## src/rtl/mem_bus_arbiter_if.sv

```systemverilog
// Signal bundle between the fetch/data requesters, the arbiter and the shared memory bus.
// The arbiter takes the master view because it masters the shared bus.
interface mem_bus_arbiter_if #(
  parameter int unsigned AW = 32,
  parameter int unsigned DW = 32
);
  logic          i_req;
  logic [AW-1:0] i_addr;
  logic [DW-1:0] i_rdata;
  logic          i_ack;
  logic          i_err;

  logic          d_req;
  logic          d_wr;
  logic [2:0]    d_op;
  logic [AW-1:0] d_addr;
  logic [DW-1:0] d_wdata;
  logic [DW-1:0] d_rdata;
  logic          d_ack;
  logic          d_err;

  logic          m_req;
  logic          m_wr;
  logic [2:0]    m_op;
  logic [AW-1:0] m_addr;
  logic [DW-1:0] m_wdata;
  logic [DW-1:0] m_rdata;
  logic          m_ack;

  logic          stall;

  modport master (
    input  i_req, i_addr, d_req, d_wr, d_op, d_addr, d_wdata, m_rdata, m_ack,
    output i_rdata, i_ack, i_err, d_rdata, d_ack, d_err,
    output m_req, m_wr, m_op, m_addr, m_wdata, stall
  );

  modport slave (
    output i_req, i_addr, d_req, d_wr, d_op, d_addr, d_wdata, m_rdata, m_ack,
    input  i_rdata, i_ack, i_err, d_rdata, d_ack, d_err,
    input  m_req, m_wr, m_op, m_addr, m_wdata, stall
  );
endinterface

```

## src/rtl/mem_bus_arbiter.sv

```systemverilog
// Round-robin arbiter sharing one memory bus between the fetch and data paths, with a
// registered req/ack handshake and a per-transaction timeout.
module mem_bus_arbiter #(
  parameter int unsigned AW        = 32,
  parameter int unsigned DW        = 32,
  parameter int unsigned TIMEOUT   = 255,
  parameter logic [2:0]  IFETCH_OP = 3'd0
) (
  input logic               clk,
  input logic               rst,
  mem_bus_arbiter_if.master bus
);

  typedef enum logic [1:0] {StIdle, StBusyI, StBusyD, StResp} state_e;

  state_e        state_q, state_d;
  logic          last_q, last_d;  // 1: data port was granted last
  logic [7:0]    cnt_q, cnt_d;
  logic          m_req_q, m_req_d;
  logic          m_wr_q, m_wr_d;
  logic [2:0]    m_op_q, m_op_d;
  logic [AW-1:0] m_addr_q, m_addr_d;
  logic [DW-1:0] m_wdata_q, m_wdata_d;
  logic [DW-1:0] i_rdata_q, i_rdata_d;
  logic [DW-1:0] d_rdata_q, d_rdata_d;
  logic          i_ack_q, i_ack_d;
  logic          d_ack_q, d_ack_d;
  logic          i_err_q, i_err_d;
  logic          d_err_q, d_err_d;

  logic grant_d;
  logic timeout_hit;

  // Data wins unless fetch is also pending and data was served last.
  assign grant_d     = bus.d_req & (~bus.i_req | ~last_q);
  assign timeout_hit = (cnt_q == 8'(TIMEOUT - 1));

  always_ff @(posedge clk or negedge rst) begin
    if (!rst) begin
      state_q   <= StIdle;
      last_q    <= 1'b0;
      cnt_q     <= '0;
      m_req_q   <= 1'b0;
      m_wr_q    <= 1'b0;
      m_op_q    <= '0;
      m_addr_q  <= '0;
      m_wdata_q <= '0;
      i_rdata_q <= '0;
      d_rdata_q <= '0;
      i_ack_q   <= 1'b0;
      d_ack_q   <= 1'b0;
      i_err_q   <= 1'b0;
      d_err_q   <= 1'b0;
    end else begin
      state_q   <= state_d;
      last_q    <= last_d;
      cnt_q     <= cnt_d;
      m_req_q   <= m_req_d;
      m_wr_q    <= m_wr_d;
      m_op_q    <= m_op_d;
      m_addr_q  <= m_addr_d;
      m_wdata_q <= m_wdata_d;
      i_rdata_q <= i_rdata_d;
      d_rdata_q <= d_rdata_d;
      i_ack_q   <= i_ack_d;
      d_ack_q   <= d_ack_d;
      i_err_q   <= i_err_d;
      d_err_q   <= d_err_d;
    end
  end

  always_comb begin
    state_d = state_q;
    unique case (state_q)
      StIdle: begin
        if (grant_d)        state_d = StBusyD;
        else if (bus.i_req) state_d = StBusyI;
      end
      StBusyI, StBusyD: begin
        if (bus.m_ack || timeout_hit) state_d = StResp;
      end
      StResp:  state_d = StIdle;
      default: state_d = StIdle;
    endcase
  end

  always_comb begin
    last_d    = last_q;
    cnt_d     = cnt_q;
    m_req_d   = m_req_q;
    m_wr_d    = m_wr_q;
    m_op_d    = m_op_q;
    m_addr_d  = m_addr_q;
    m_wdata_d = m_wdata_q;
    i_rdata_d = i_rdata_q;
    d_rdata_d = d_rdata_q;
    // Acks and errors are single-cycle: only raised on the edge into StResp.
    i_ack_d   = 1'b0;
    d_ack_d   = 1'b0;
    i_err_d   = 1'b0;
    d_err_d   = 1'b0;
    unique case (state_q)
      StIdle: begin
        if (grant_d) begin
          m_req_d   = 1'b1;
          m_wr_d    = bus.d_wr;
          m_op_d    = bus.d_op;
          m_addr_d  = bus.d_addr;
          m_wdata_d = bus.d_wdata;
          last_d    = 1'b1;
          cnt_d     = '0;
        end else if (bus.i_req) begin
          m_req_d   = 1'b1;
          m_wr_d    = 1'b0;
          m_op_d    = IFETCH_OP;
          m_addr_d  = bus.i_addr;
          m_wdata_d = '0;
          last_d    = 1'b0;
          cnt_d     = '0;
        end
      end
      StBusyI: begin
        if (bus.m_ack) begin
          m_req_d   = 1'b0;
          i_rdata_d = bus.m_rdata;
          i_ack_d   = 1'b1;
        end else if (timeout_hit) begin
          m_req_d = 1'b0;
          i_ack_d = 1'b1;
          i_err_d = 1'b1;
        end else begin
          cnt_d = cnt_q + 8'd1;
        end
      end
      StBusyD: begin
        if (bus.m_ack) begin
          m_req_d   = 1'b0;
          d_rdata_d = bus.m_rdata;
          d_ack_d   = 1'b1;
        end else if (timeout_hit) begin
          m_req_d = 1'b0;
          d_ack_d = 1'b1;
          d_err_d = 1'b1;
        end else begin
          cnt_d = cnt_q + 8'd1;
        end
      end
      default: ;
    endcase
  end

  assign bus.m_req   = m_req_q;
  assign bus.m_wr    = m_wr_q;
  assign bus.m_op    = m_op_q;
  assign bus.m_addr  = m_addr_q;
  assign bus.m_wdata = m_wdata_q;
  assign bus.i_rdata = i_rdata_q;
  assign bus.d_rdata = d_rdata_q;
  assign bus.i_ack   = i_ack_q;
  assign bus.d_ack   = d_ack_q;
  assign bus.i_err   = i_err_q;
  assign bus.d_err   = d_err_q;
  assign bus.stall   = (bus.i_req & ~i_ack_q) | (bus.d_req & ~d_ack_q);

endmodule

```

## src/flat_wrapper.sv

```systemverilog
// flat-port wrapper written by rule: the top's interface ports become plain ports
module mem_bus_arbiter_flat 
#(
  parameter int unsigned AW        = 32,
  parameter int unsigned DW        = 32,
  parameter int unsigned TIMEOUT   = 255,
  parameter logic [2:0]  IFETCH_OP = 3'd0
)
  (clk, rst, bus_i_req, bus_i_addr, bus_d_req, bus_d_wr, bus_d_op, bus_d_addr, bus_d_wdata, bus_m_rdata, bus_m_ack, bus_i_rdata, bus_i_ack, bus_i_err, bus_d_rdata, bus_d_ack, bus_d_err, bus_m_req, bus_m_wr, bus_m_op, bus_m_addr, bus_m_wdata, bus_stall);
  mem_bus_arbiter_if #(.AW(AW), .DW(DW)) bus_i ();
  input logic clk;
  input logic rst;
  input wire logic [$bits(bus_i.i_req)-1:0] bus_i_req;
  input wire logic [$bits(bus_i.i_addr)-1:0] bus_i_addr;
  input wire logic [$bits(bus_i.d_req)-1:0] bus_d_req;
  input wire logic [$bits(bus_i.d_wr)-1:0] bus_d_wr;
  input wire logic [$bits(bus_i.d_op)-1:0] bus_d_op;
  input wire logic [$bits(bus_i.d_addr)-1:0] bus_d_addr;
  input wire logic [$bits(bus_i.d_wdata)-1:0] bus_d_wdata;
  input wire logic [$bits(bus_i.m_rdata)-1:0] bus_m_rdata;
  input wire logic [$bits(bus_i.m_ack)-1:0] bus_m_ack;
  output wire logic [$bits(bus_i.i_rdata)-1:0] bus_i_rdata;
  output wire logic [$bits(bus_i.i_ack)-1:0] bus_i_ack;
  output wire logic [$bits(bus_i.i_err)-1:0] bus_i_err;
  output wire logic [$bits(bus_i.d_rdata)-1:0] bus_d_rdata;
  output wire logic [$bits(bus_i.d_ack)-1:0] bus_d_ack;
  output wire logic [$bits(bus_i.d_err)-1:0] bus_d_err;
  output wire logic [$bits(bus_i.m_req)-1:0] bus_m_req;
  output wire logic [$bits(bus_i.m_wr)-1:0] bus_m_wr;
  output wire logic [$bits(bus_i.m_op)-1:0] bus_m_op;
  output wire logic [$bits(bus_i.m_addr)-1:0] bus_m_addr;
  output wire logic [$bits(bus_i.m_wdata)-1:0] bus_m_wdata;
  output wire logic [$bits(bus_i.stall)-1:0] bus_stall;
  assign bus_i.i_req = bus_i_req;
  assign bus_i.i_addr = bus_i_addr;
  assign bus_i.d_req = bus_d_req;
  assign bus_i.d_wr = bus_d_wr;
  assign bus_i.d_op = bus_d_op;
  assign bus_i.d_addr = bus_d_addr;
  assign bus_i.d_wdata = bus_d_wdata;
  assign bus_i.m_rdata = bus_m_rdata;
  assign bus_i.m_ack = bus_m_ack;
  assign bus_i_rdata = bus_i.i_rdata;
  assign bus_i_ack = bus_i.i_ack;
  assign bus_i_err = bus_i.i_err;
  assign bus_d_rdata = bus_i.d_rdata;
  assign bus_d_ack = bus_i.d_ack;
  assign bus_d_err = bus_i.d_err;
  assign bus_m_req = bus_i.m_req;
  assign bus_m_wr = bus_i.m_wr;
  assign bus_m_op = bus_i.m_op;
  assign bus_m_addr = bus_i.m_addr;
  assign bus_m_wdata = bus_i.m_wdata;
  assign bus_stall = bus_i.stall;
  mem_bus_arbiter #(.AW(AW), .DW(DW), .TIMEOUT(TIMEOUT), .IFETCH_OP(IFETCH_OP)) u_core (.clk(clk), .rst(rst), .bus(bus_i));
endmodule
```

## config.mk

```make
export PLATFORM = ihp-sg13g2
export DESIGN_NAME = mem_bus_arbiter_flat
export DESIGN_NICKNAME = d
export VERILOG_FILES = /design/src/rtl/mem_bus_arbiter_if.sv /design/src/rtl/mem_bus_arbiter.sv /design/src/flat_wrapper.sv
export SDC_FILE = /design/constraint.sdc
export NUM_CORES = 1
export LEC_CHECK = 0
export ABC_AREA = 0
export BUFFER_PORTS_ARGS = -buffer_cell sg13g2_buf_2
export CORE_MARGIN = 24
export CORE_UTILIZATION = 50
export DETAILED_ROUTE_END_ITERATION = 6
export PLACE_DENSITY = 0.91
export SETUP_SLACK_MARGIN = 0.4
export SLEW_MARGIN = 20
export SYNTH_ARGS = -nofsm -noshare
export SYNTH_HDL_FRONTEND = slang
export SYNTH_SLANG_ARGS = --single-unit
```

## constraint.sdc

```tcl
create_clock -name clk -period 1.75 [get_ports clk]
set_clock_uncertainty 0.2 [all_clocks]
set_input_delay 0.175 -clock clk [delete_from_list [all_inputs] [get_ports clk]]
set_output_delay 0.175 -clock clk [all_outputs]
set_load 0.05 [all_outputs]
```

==> results of run 1 <==
[power groups by stage]
stage                     clock, mW  combinational, mW  sequential (mW)
final                          3.99               6.58             7.54
after global routing           4.17               6.84             7.64
after CTS                      3.96               6.31             7.45
after detailed placement          0               6.03             7.43
after global placement            0               5.93             7.36
after floorplan                   0               1.74             9.74
[worst register-to-register path, stage by stage (launching register included)]
cell      delay, ps
dfrbpq_2        210
xor2_1          200
nand2b_1        140
buf_2           160
nor4_1          170
or3_1           150
[metrics by stage]
stage	total power, mW	worst slack, ps	hold slack [ps]	instance area, um2	std cells
5_1_grt	18.65	349.4	43.99	18290	1031
3_5_place_dp	13.46	298.4	74.87	14280	818
2_1_floorplan	11.47	516.7	72.01	11580	507
4_1_cts	17.73	400.3	16.26	18120	1018
3_3_place_gp	13.29	382.1	70.90	14280	818
6_report	18.11	400.2	31.47	18290	1031
[synthesized netlist by cell type, drive strengths merged]
cell / count / area share [%]
nand2: 42 / 2.6
xor2: 1 / 0.13
and3: 2 / 0.22
inv: 48 / 2.3
and4: 3 / 0.41
a221oi: 6 / 0.75
nand3b: 1 / 0.11
nand3: 8 / 0.63
nor2b: 2 / 0.16
nand2b: 2 / 0.16
nor3: 5 / 0.39
and2: 4 / 0.31
a21o: 1 / 0.11
nor4: 5 / 0.47
dfrbpq: 148 / 63
mux2: 128 / 20
nor2: 7 / 0.44
o21ai: 46 / 3.6
nand4: 3 / 0.28
buf: 33 / 3.1
a21oi: 3 / 0.24
or4: 1 / 0.13
or2: 2 / 0.16
or3: 5 / 0.55
a22oi: 1 / 0.094
[final timing paths]
check / start / endpoint / depth (start not counted)
worst min register to register: u_core.bus.m_op[1] / u_core.bus.m_op[1] / 2
worst min-delay path: bus_m_ack / u_core.bus.d_ack / 4
min in group asynchronous: rst / u_core.bus.m_wdata[21] / 2
worst max-delay path: u_core.state_q[0] / u_core.cnt_q[1] / 5
worst max register to register: u_core.state_q[0] / u_core.cnt_q[1] / 5
max in group asynchronous: rst / u_core.bus.m_wdata[3] / 4
[layout make-up]
type / instances / area share [%]
flip-flops and latches: 148 / 39.69
multi-input cells: 278 / 20.40
clock buffers: 49 / 8.224
inverters: 48 / 1.429
repair buffers: 496 / 29.90
clock inverters: 12 / 0.3571
[kinds of logic (layout without fill, tap and decap cells)]
kind of cell | count (synthesis) | count (layout) | share of synthesized area, %
compound gates | 57 | 57 | 4.795
xor+xnor | 1 | 1 | 0.1254
buf+inv | 81 | 605 | 5.360
flops | 148 | 148 | 62.62
mux | 128 | 128 | 20.06
simple gates | 92 | 92 | 7.037
[registers in the layout, indices dropped and copies added (netlist names)]
name and cells:
u_core.last_q 1, u_core.bus.i_rdata 32, u_core.bus.i_ack 1, u_core.bus.d_err 1
u_core.bus.m_op 3, u_core.cnt_q 8, u_core.bus.m_addr 32, u_core.bus.m_req 1
u_core.bus.i_err 1, u_core.bus.m_wdata 32, u_core.state_q 2, u_core.bus.m_wr 1
u_core.bus.d_rdata 32, u_core.bus.d_ack 1
[repair_timing]
| item | CTS | global route |
|---|---|---|
| hold endpoints to repair | 140 | 1 |
| resized for setup | 8 | 20 |
| pin swaps | 2 | 8 |
| endpoints found under the setup margin | 71 | 112 |
| setup buffers | 3 | 12 |
| hold buffers | 136 | 1 |
[metal layers]
layer | part of all wire, % | vias to the layer above | global-route usage, %
Metal1 | - | 2898 | -
Metal2 | 54 | 3194 | 34.96
Metal3 | 38 | 408 | 17.64
Metal4 | 7.8 | 7 | 1.918
Metal5 | 0.11 | - | 0
==> results.yml, run 1 <==
pwr:
  power-per-cell-area_nw_per_um2: 990.3
  p_clk_share_pct: 22.1
  power_leakage_nw: 483.5
  power.internal_mw: 11.83
  comb_power_share_pct: 36.3
  p_sw_mw: 6.276
  vdd.ir_drop.worst_v: 0.009981
  swShare_pct: 34.65
  seq_power_share_pct: 41.6
sta:
  worst_pin_slew_ps: 278.7
  timing.max_slew.rel_slack_pct: 88.89
  slew_viol_final: 0
  finalCriticalPeriod_ps: 1350
  post_route_fraction_of_the_period_consumed_by_the_critical_path_pct: 77.13
  clock.fmax_mhz: 740.9
  rsz0062_at_grt: "yes"
  finalSetupViolations: 0
  hold_violations: 0
  max_fanout_violation_count: 1
  totalNegativeSetupSlack_ps: 0
critical_path:
  path_max_fanout: 8
  cp_slowest_stage_delay_ps: 210
  timing.critical_path.from_type: "register"
  critPathSlowestCell: "dfrbpq_2"
  crit_required_ps: 1790
  ff2ff_setup_slack_ps: 400
  critical_path.cell_chain: "xor2_1, nand2b_1, buf_2, nor4_1, or3_1"
  worst-setup-path-type: "reg -> reg"
  path_buf_inv: 1
  endpoint_kind: "register"
  critPathArrivalTime_ps: 1390
  path_delay_family: "simple AND/OR/NAND/NOR gates"
drt:
  drt_wl_total_mm: 40.50
  routed-wl-metal3_mm: 15.55
  dr.first_iter.drc_count: 680
  wl_metal4_mm: 3.147
  metal2_length_mm: 21.76
  via_count: 6507
  route.detailed.vias_per_inst: 6.311
  detailedRoute.firstPassIterationCount: 5
  drc: 0
  avgRoutedWirePerCell_um: 39.28
  drtAntennaViolNets: 0
global_route:
  number_of_global_route_vias_before_repair: 6384
  grt_pass1_wl_mm: 56.61
  grt_start_max_net_pins: 17
  antenna_violations_before_repair: 0
  grt.total_usage_pct: 13.08
  total_global_routing_overflow: 0
clocking:
  cts_root_buffer_type: "buf_8"
  clock-sinks: 148
  numCtsBuffers: 49
  htree_num_levels: 5
  clkSlewWorstSetupHoldPaths_ps: 30
  latest_clock_arrival_within_the_worst_skew_pair_ps: 360
  cts_tree: "done"
  clockBufferDepth: 3
floorplanning:
  core_footprint_um2: 22430
  floorplan.die.height_um: 200.2
  floorplan.initialDensity_pct: 51.61
  ioPinCount: 275
  fp-row-count: 39
  fp.dieW_um: 200.2
  tap-cell-count: 0
  die-area_um2: 40070
layout:
  multi_input_area_um2: 3730
  fillerInstances: 658
  sequential_cell_area_um2: 7259
  finish.utilization_pct: 81.53
  most-common-layout-cells: "294 x buf_2, 143 x dfrbpq_1, 137 x dlygate4sd3_1"
  num-nets-final: 1158
  share_of_layout_cells_above_drive_strength_1_pct: 35.60
  final_common_cell: "buf_2"
  synthToLayoutAreaGrowth_pct: 57.97
  antenna-diode-count: 0
yosys:
  netlist-cell-type-count: 29
  netlist_area_um2: 11580
  ys_warn_count: 1
  postSynthNetCount: 644
  ys_ff_latch: 148
  yosysSeqAreaShare_pct: 62.62
  syn-instance-count: 507
  synth_area_per_cell_um2: 22.84
status:
  status: "complete, but fails checks"
  failed_checks: "max-fanout violations"
place:
  gp_congestion: 0.5991
  place.port_buffers: 274
  detailedPlacementHpwl_mm: 23.84
worst_hold_path:
  hold_path_class: "in -> reg"
flow_run:
  count_of_max_cap_constraint_violations: 0
(Power assumes the default switching activity.)
==> run 2: changes to the inputs <==
--- a/config.mk
+++ b/config.mk
@@ -5,12 +5,12 @@
 export SDC_FILE = /design/constraint.sdc
 export NUM_CORES = 1
 export LEC_CHECK = 0
-export ABC_AREA = 0
+export ABC_AREA = 1
 export BUFFER_PORTS_ARGS = -buffer_cell sg13g2_buf_2
 export CORE_MARGIN = 24
-export CORE_UTILIZATION = 50
+export CORE_UTILIZATION = 49
 export DETAILED_ROUTE_END_ITERATION = 6
-export PLACE_DENSITY = 0.91
+export PLACE_DENSITY = 0.9
 export SETUP_SLACK_MARGIN = 0.4
 export SLEW_MARGIN = 20
 export SYNTH_ARGS = -nofsm -noshare
==> constraint.sdc (replaced) <==
create_clock -name clk -period 1.39 [get_ports clk]
set_clock_uncertainty 0.2 [all_clocks]
set_input_delay 0.139 -clock clk [delete_from_list [all_inputs] [get_ports clk]]
set_output_delay 0.139 -clock clk [all_outputs]
set_load 0.05 [all_outputs]
==> run 2 against run 1 <==
Effect of this change: the run now fails in clock tree synthesis; area after synthesis shrank 1.3%; synthesized cell count increased by 33%.
==> results.yml, run 2 <==
place:
  detailedPlacementHpwl_mm: 24.32
  gp_congestion: 0.5994
  place_area_um2: 14380
  place.port_buffers: 274
yosys:
  combinational_family_with_the_most_area_after_synthesis: "compound AO/OA/AOI/OAI gates"
  syn-instance-count: 673
  yosysTopAreaCell: "dfrbpq_1"
  ys_ff_latch: 148
  post-synth-top-area-fraction_pct: 63.43
  yosys-mux-area-fraction_pct: 0
  netlist-cell-type-count: 19
  post_synth_main_area_contributors: "dfrbpq_1 63%, nand2_1 10%, o21ai_1 8.5%, inv_1 5.6%, a22oi_1 3.0%"
  synthTopCellsByCount: "158 x nand2_1, 148 x dfrbpq_1, 117 x inv_1, 107 x o21ai_1, 37 x a21oi_1"
  postSynthNetCount: 810
  synth_compound_area_share_pct: 14.58
  synth_area_per_cell_um2: 16.99
  ys_warn_count: 1
  synth_ff_type: "dfrbpq_1"
  yosysMostFrequentCell: "nand2_1"
  synth_xor_xnor_area_share_pct: 0.1270
  netlist_area_um2: 11430
  synth_simple_gate_area_share_pct: 12.59
  yosysSeqAreaShare_pct: 63.43
clocking:
  cts-hold-fix-buffers: 136
  post_cts.repair.setup_buffers: 126
  clockBufferDepth: 3
  numCtsBuffers: 49
  cts_root_buffer_type: "buf_8"
  htree_num_levels: 5
  clock-sinks: 148
  ctsResizeCount: 651
floorplanning:
  ioPinCount: 275
  fp-row-count: 39
  floorplan.initialDensity_pct: 50.81
  floorplan.die.height_um: 200.7
  fp.dieW_um: 200.7
status:
  status: "aborted with a tool error"
  toolErrorMsg: "[ERROR DPL-0038] Utilization greater than 100%, impossible to legalize"
  outcome.stop_stage: "clock tree synthesis"
run 2: cell types whose count changed after synthesis, moves of 6 or more:
cell and change:
a21oi_1 +34, inv_1 +69, nand2_1 +116, buf_4 -8, o21ai_1 +61, mux2_1 -128
a22oi_1 +31, a221oi_1 -6, buf_2 +14
run 2: logic make-up after synthesis:
| logic type | after synthesis |
|---|---|
| AOI/OAI and AO/OA | 177 |
| xor gates and xnor gates | 1 |
| buffers and inverters | 158 |
| DFF | 148 |
| and+or+nand+nor | 189 |
run 2: through the flow:
stage / hold WS, ps / worst slack (ps) / cells
after floorplan: 36.01 / 386.2 / 673
after global placement: 76.80 / 135.2 / 1007
after detailed placement: 79.21 / 68.98 / 1009
==> run 3: changes to the inputs <==
--- a/config.mk
+++ b/config.mk
@@ -8,10 +8,9 @@
 export ABC_AREA = 1
 export BUFFER_PORTS_ARGS = -buffer_cell sg13g2_buf_2
 export CORE_MARGIN = 24
-export CORE_UTILIZATION = 49
+export CORE_UTILIZATION = 40
 export DETAILED_ROUTE_END_ITERATION = 6
-export PLACE_DENSITY = 0.9
-export SETUP_SLACK_MARGIN = 0.4
+export PLACE_DENSITY_LB_ADDON = 0.15
 export SLEW_MARGIN = 20
 export SYNTH_ARGS = -nofsm -noshare
 export SYNTH_HDL_FRONTEND = slang
==> run 3 against run 2 <==
Effect of this change: area after synthesis did not move; synthesized cell count is the same; the flow now finishes, with violations (max-fanout violations).
==> results.yml, run 3 <==
place:
  preCtsSetupSlack_ps: -7.528
  placed_cells: 1011
  detailedPlacementHpwl_mm: 24.43
  place_area_um2: 14480
  place.port_buffers: 274
  gp_congestion: 0.5952
yosys:
  postSynthNetCount: 810
  ys_ff_latch: 148
  ys_warn_count: 1
  yosysMostFrequentCell: "nand2_1"
  synthTopCellsByCount: "158 x nand2_1, 148 x dfrbpq_1, 117 x inv_1, 107 x o21ai_1, 37 x a21oi_1"
  yosysTopAreaCell: "dfrbpq_1"
  post_synth_main_area_contributors: "dfrbpq_1 63%, nand2_1 10%, o21ai_1 8.5%, inv_1 5.6%, a22oi_1 3.0%"
  netlist-cell-type-count: 19
  syn-instance-count: 673
  post-synth-top-area-fraction_pct: 63.43
  synth_ff_type: "dfrbpq_1"
  yosysSeqAreaShare_pct: 63.43
  synth_area_per_cell_um2: 16.99
  netlist_area_um2: 11430
global_route:
  grt_pass1_wl_mm: 49.82
  total_global_routing_overflow: 0
  grt.total_usage_pct: 9.366
  number_of_global_route_vias_before_repair: 6905
  grt_start_max_net_pins: 17
  antenna_violations_before_repair: 0
sta:
  hold_violations: 0
  rsz0062_at_grt: "no"
  worst_pin_slew_ps: 250.5
  max_fanout_violation_count: 1
  setup_ws_ps: 64.61
  slew_viol_final: 0
  finalSetupViolations: 0
  finalCriticalPeriod_ps: 1325
  clock.fmax_mhz: 754.5
  post_route_fraction_of_the_period_consumed_by_the_critical_path_pct: 95.35
  timing.max_slew.rel_slack_pct: 90.01
drt:
  wl_metal4_mm: 1.413
  detailedRoute.firstPassIterationCount: 4
  via_count: 6464
  drtAntennaViolNets: 0
  drt_wl_total_mm: 33.78
  avgRoutedWirePerCell_um: 27.91
  drc: 0
  metal2_length_mm: 17.10
  routed-wl-metal3_mm: 15.27
  route.detailed.vias_per_inst: 5.342
  dr.first_iter.drc_count: 353
layout:
  antenna-diode-count: 0
  layout.cells.non_filler: 1210
  final_common_cell: "buf_2"
  fin_area_um2: 18300
  most-common-layout-cells: "299 x buf_2, 157 x nand2_1, 148 x dfrbpq_1"
  finish.utilization_pct: 65.12
  synthToLayoutAreaGrowth_pct: 60.07
  num-nets-final: 1337
  share_of_layout_cells_above_drive_strength_1_pct: 31.07
floorplanning:
  tap-cell-count: 0
  die-area_um2: 47120
  core_footprint_um2: 28100
  floorplan.initialDensity_pct: 40.68
  ioPinCount: 275
  fp.dieW_um: 217.1
  floorplan.die.height_um: 217.1
  fp-row-count: 44
critical_path:
  crit_required_ps: 1420
  endpoint_kind: "register"
  worst_r2r_path_depth: 6
  worst-setup-path-type: "in -> reg"
  path_max_fanout: 8
  critPathArrivalTime_ps: 1360
  timing.critical_path.from_type: "primary input"
pwr:
  power_leakage_nw: 795.6
  finalPower_mw: 20.88
  power-per-cell-area_nw_per_um2: 1141
  vdd.ir_drop.worst_v: 0.01274
flow_run:
  count_of_max_cap_constraint_violations: 0
status:
  failed_checks: "max-fanout violations"
  status: "complete, but fails checks"
clocking:
  cts_tree: "done"
  cts_root_buffer_type: "buf_8"
  clock-sinks: 148
  clockBufferDepth: 3
  numCtsBuffers: 49
  latest_clock_arrival_within_the_worst_skew_pair_ps: 370
  htree_num_levels: 5
  clkSlewWorstSetupHoldPaths_ps: 30
worst_hold_path:
  hold_path_stages: 7
  hold_path_class: "in -> reg"
-- run 3: final cells by class --
cell class / instances / area, um2
multi-input cells: 367 / 3124
flip-flops and latches: 148 / 7250
inverters: 122 / 684.0
repair buffers: 512 / 5672
clock inverters: 12 / 65.32
fillers: 1299 / 9801
clock buffers: 49 / 1504
-- run 3: cells by family (layout without fill, tap and decap cells) --
group | after synthesis | in the layout | share of synthesized area (%)
XOR/XNOR | 1 | 1 | 0.1270
AND/OR/NAND/NOR | 189 | 189 | 12.59
AO/OA/AOI/OAI | 177 | 177 | 14.58
flip-flops | 148 | 148 | 63.43
buffers and inverters | 158 | 695 | 9.285
-- run 3: through the flow --
stage                     hold WS, ps  TNS (ps)
after floorplan                 36.01         0
after global placement          75.10         0
after detailed placement        78.83    -7.528
after CTS                       33.57         0
after global routing            76.43         0
final                           79.36         0
-- run 3: path summary, 6_finish.rpt --
path	startpoint	to	slack, ps
hold reg to reg	u_core.bus.i_rdata[25]	u_core.bus.i_rdata[25]	80
min in group asynchronous	rst	u_core.bus.m_wdata[9]	200
hold / removal	bus_d_req	u_core.bus.m_req	80
setup reg to reg	u_core.last_q	u_core.bus.m_addr[22]	90
max in group asynchronous	rst	u_core.bus.m_wdata[4]	240
setup / recovery	bus_i_req	u_core.bus.m_addr[22]	60
-- run 3: timing repair --
action                                  CTS  global route
endpoints found under the hold margin   159             1
setup buffers                             0             1
endpoints found under the setup margin    0            10
gates resized for setup                   0             2
hold buffers                            136             1
-- run 3: metal layers --
layer	vias to the layer above	global-route usage, %	share of wire, %
Metal1	3323	-	-
Metal2	2986	22.16	51
Metal3	155	15.30	45
Metal4	0	0.7949	4.2
Metal5	-	0	0
-- run 3: power breakdown --
group,total [mW],internal [mW],switching (mW)
clock network,4.93,3.43,1.49
registers,8.84,8.24,0.599
logic,7.11,2.20,4.91
-- run 3: worst max-delay path: stages --
cell	delay [ps]
dlygate4sd3_1	360
buf_2	90
nand2_1	50
nand2_2	110
inv_4	70
nand2_1	60
dlygate4sd3_1	390
a22oi_1	90
==> run 4: changes to the inputs <==
--- a/config.mk
+++ b/config.mk
@@ -10,7 +10,7 @@
 export CORE_MARGIN = 24
 export CORE_UTILIZATION = 40
 export DETAILED_ROUTE_END_ITERATION = 6
-export PLACE_DENSITY_LB_ADDON = 0.15
+export PLACE_DENSITY = 0.68
 export SLEW_MARGIN = 20
 export SYNTH_ARGS = -nofsm -noshare
 export SYNTH_HDL_FRONTEND = slang
==> constraint.sdc (replaced) <==
create_clock -name clk -period 1.1 [get_ports clk]
set_clock_uncertainty 0.2 [all_clocks]
set_input_delay 0.11 -clock clk [delete_from_list [all_inputs] [get_ports clk]]
set_output_delay 0.11 -clock clk [all_outputs]
set_load 0.05 [all_outputs]
==> run 4 against run 3 <==
Effect of this change: the run ends with negative hold slack, max-fanout violations, negative setup slack unresolved; clock power is 27% higher; sequential cell count stayed put; setup slack worse by 160 ps; via count is 7.8% higher; design area is 10% higher; wire length is 12% higher; first-iteration DRC count is 22% higher; count of clock-buffer cells in the layout stayed put; die area stayed put; utilization is 6.5 points higher; hold slack worse by 130 ps; largest power group unchanged.
==> results.yml, run 4 (synthesized netlist as in run 3, its figures left out) <==
layout:
  antenna-diode-count: 0
  synthToLayoutAreaGrowth_pct: 76.16
  num-nets-final: 1374
  final_common_cell: "buf_2"
  most-common-layout-cells: "291 x buf_2, 144 x dfrbpq_1, 141 x dlygate4sd3_1"
  layout.cells.non_filler: 1247
  share_of_layout_cells_above_drive_strength_1_pct: 38.57
sta:
  timing.max_slew.rel_slack_pct: 90.21
  finalCriticalPeriod_ps: 1192
  clock.fmax_mhz: 838.8
  rsz0062_at_grt: "yes"
  final.hold.worst_slack_ps: -53.41
  finalSetupViolations: 64
  worst_pin_slew_ps: 245.6
  slew_viol_final: 0
  setup_ws_ps: -92.16
  max_fanout_violation_count: 1
  post_route_fraction_of_the_period_consumed_by_the_critical_path_pct: 108.4
  hold_violations: 6
global_route:
  antenna_violations_before_repair: 0
  grt_pass1_wl_mm: 52.83
  total_global_routing_overflow: 0
  grt_start_max_net_pins: 17
  grt.total_usage_pct: 9.881
  number_of_global_route_vias_before_repair: 7072
floorplanning:
  floorplan.die.height_um: 217.1
  tap-cell-count: 0
  fp.dieW_um: 217.1
  die-area_um2: 47120
  ioPinCount: 275
  fp-row-count: 44
  floorplan.initialDensity_pct: 40.68
  core_footprint_um2: 28100
clocking:
  numCtsBuffers: 49
  clkSlewWorstSetupHoldPaths_ps: 30
  clockBufferDepth: 3
  cts_tree: "done"
  cts_root_buffer_type: "buf_8"
  latest_clock_arrival_within_the_worst_skew_pair_ps: 360
  cts-hold-fix-buffers: 142
  htree_num_levels: 5
  clock-sinks: 148
critical_path:
  crit_required_ps: 1130
  endpoint_kind: "register"
  worst-setup-path-type: "reg -> reg"
  path_max_fanout: 7
  critPathArrivalTime_ps: 1220
  timing.critical_path.from_type: "register"
place:
  gp_congestion: 0.6089
  detailedPlacementHpwl_mm: 23.73
  place.port_buffers: 274
  placed_cells: 1024
pwr:
  finalPower_mw: 28.56
  p_sw_mw: 9.557
  power-per-cell-area_nw_per_um2: 1418
  power_leakage_nw: 753.6
  vdd.ir_drop.worst_v: 0.02530
  comb_power_share_pct: 38.6
  swShare_pct: 33.46
  seq_power_share_pct: 39.6
  p_clk_share_pct: 21.8
  power.internal_mw: 19.01
drt:
  drtAntennaViolNets: 0
  via_count: 6969
  detailedRoute.firstPassIterationCount: 4
  route.detailed.vias_per_inst: 5.589
  drc: 0
  drt_wl_total_mm: 37.89
  avgRoutedWirePerCell_um: 30.38
  dr.first_iter.drc_count: 431
status:
  failed_checks: "negative hold slack, max-fanout violations, negative setup slack"
  status: "complete, but fails checks"
worst_hold_path:
  hold_path_class: "in -> reg"
flow_run:
  count_of_max_cap_constraint_violations: 0
==> run 4: cell types whose count changed in the layout (fill, tap and decap cells not counted), sizes merged <==
cell | previous run | this run
buf | 424 | 457
dlygate4sd3 | 137 | 141
==> run 4: final timing paths <==
check	from	to	slack (ps)	depth (start not counted)
hold reg to reg	u_core.bus.d_rdata[27]	u_core.bus.d_rdata[27]	90	2
hold / removal	bus_i_req	u_core.bus.m_req	-50	4
max in group asynchronous	rst	u_core.bus.m_addr[22]	40	4
min in group asynchronous	rst	u_core.bus.i_rdata[12]	310	3
setup / recovery	u_core.last_q	u_core.bus.m_addr[7]	-90	6
setup reg to reg	u_core.last_q	u_core.bus.m_addr[7]	-90	6
==> run 4: what timing repair did <==
action,4_1_cts,5_1_grt
cloned,0,0
hold endpoints to repair,150,5
pin swaps,10,33
setup buffers,9,13
gates resized for setup,17,139
endpoints found under the setup margin,90,125
==> run 4: power by group through the flow <==
stage | logic (mW) | registers (mW) | clock network [mW]
floorplan | 2.26 | 14.5 | 0
global placement | 8.94 | 11.2 | 0
detailed placement | 9.04 | 11.2 | 0
CTS | 9.49 | 11.2 | 6.26
global route | 11.6 | 11.5 | 6.56
finish | 11.0 | 11.3 | 6.24
==> run 4: metrics by stage <==
step	setup TNS, ps	cell area (um2)	setup slack, ps	util, %	hold WS, ps
5_1_grt	-6553	20140	-125.2	71.67	-50.09
3_5_place_dp	-3478	14910	-96.38	53.07	77.35
6_report	-1455	20140	-92.16	71.67	-53.41
3_3_place_gp	-1407	14910	-49.16	53.04	74.88
4_1_cts	-946.3	18980	-46.13	67.54	-89.50
2_1_floorplan	0	11430	56.37	-	7.008
==> run 4: final cells by class <==
cell class / instances / area, um2
fillers: 1064 / 7962
multi-input cells: 367 / 3308
repair buffers: 549 / 7301
clock buffers: 49 / 1504
inverters: 122 / 704.0
flip-flops and latches: 148 / 7258
clock inverters: 12 / 65.32
==> run 4: layer usage <==
layer	GRT usage (%)	wire length, um
Metal2	23.46	19190
Metal3	16.53	16970
Metal4	0.2680	1718
Metal5	0	4
==> run 4: critical path, stage by stage, from the launching register on <==
cell and delay [ps]:
dfrbpq_1 200, nand2_1 100, nand2_2 80, buf_4 150, buf_4 130, a21oi_1 100
a22oi_1 90
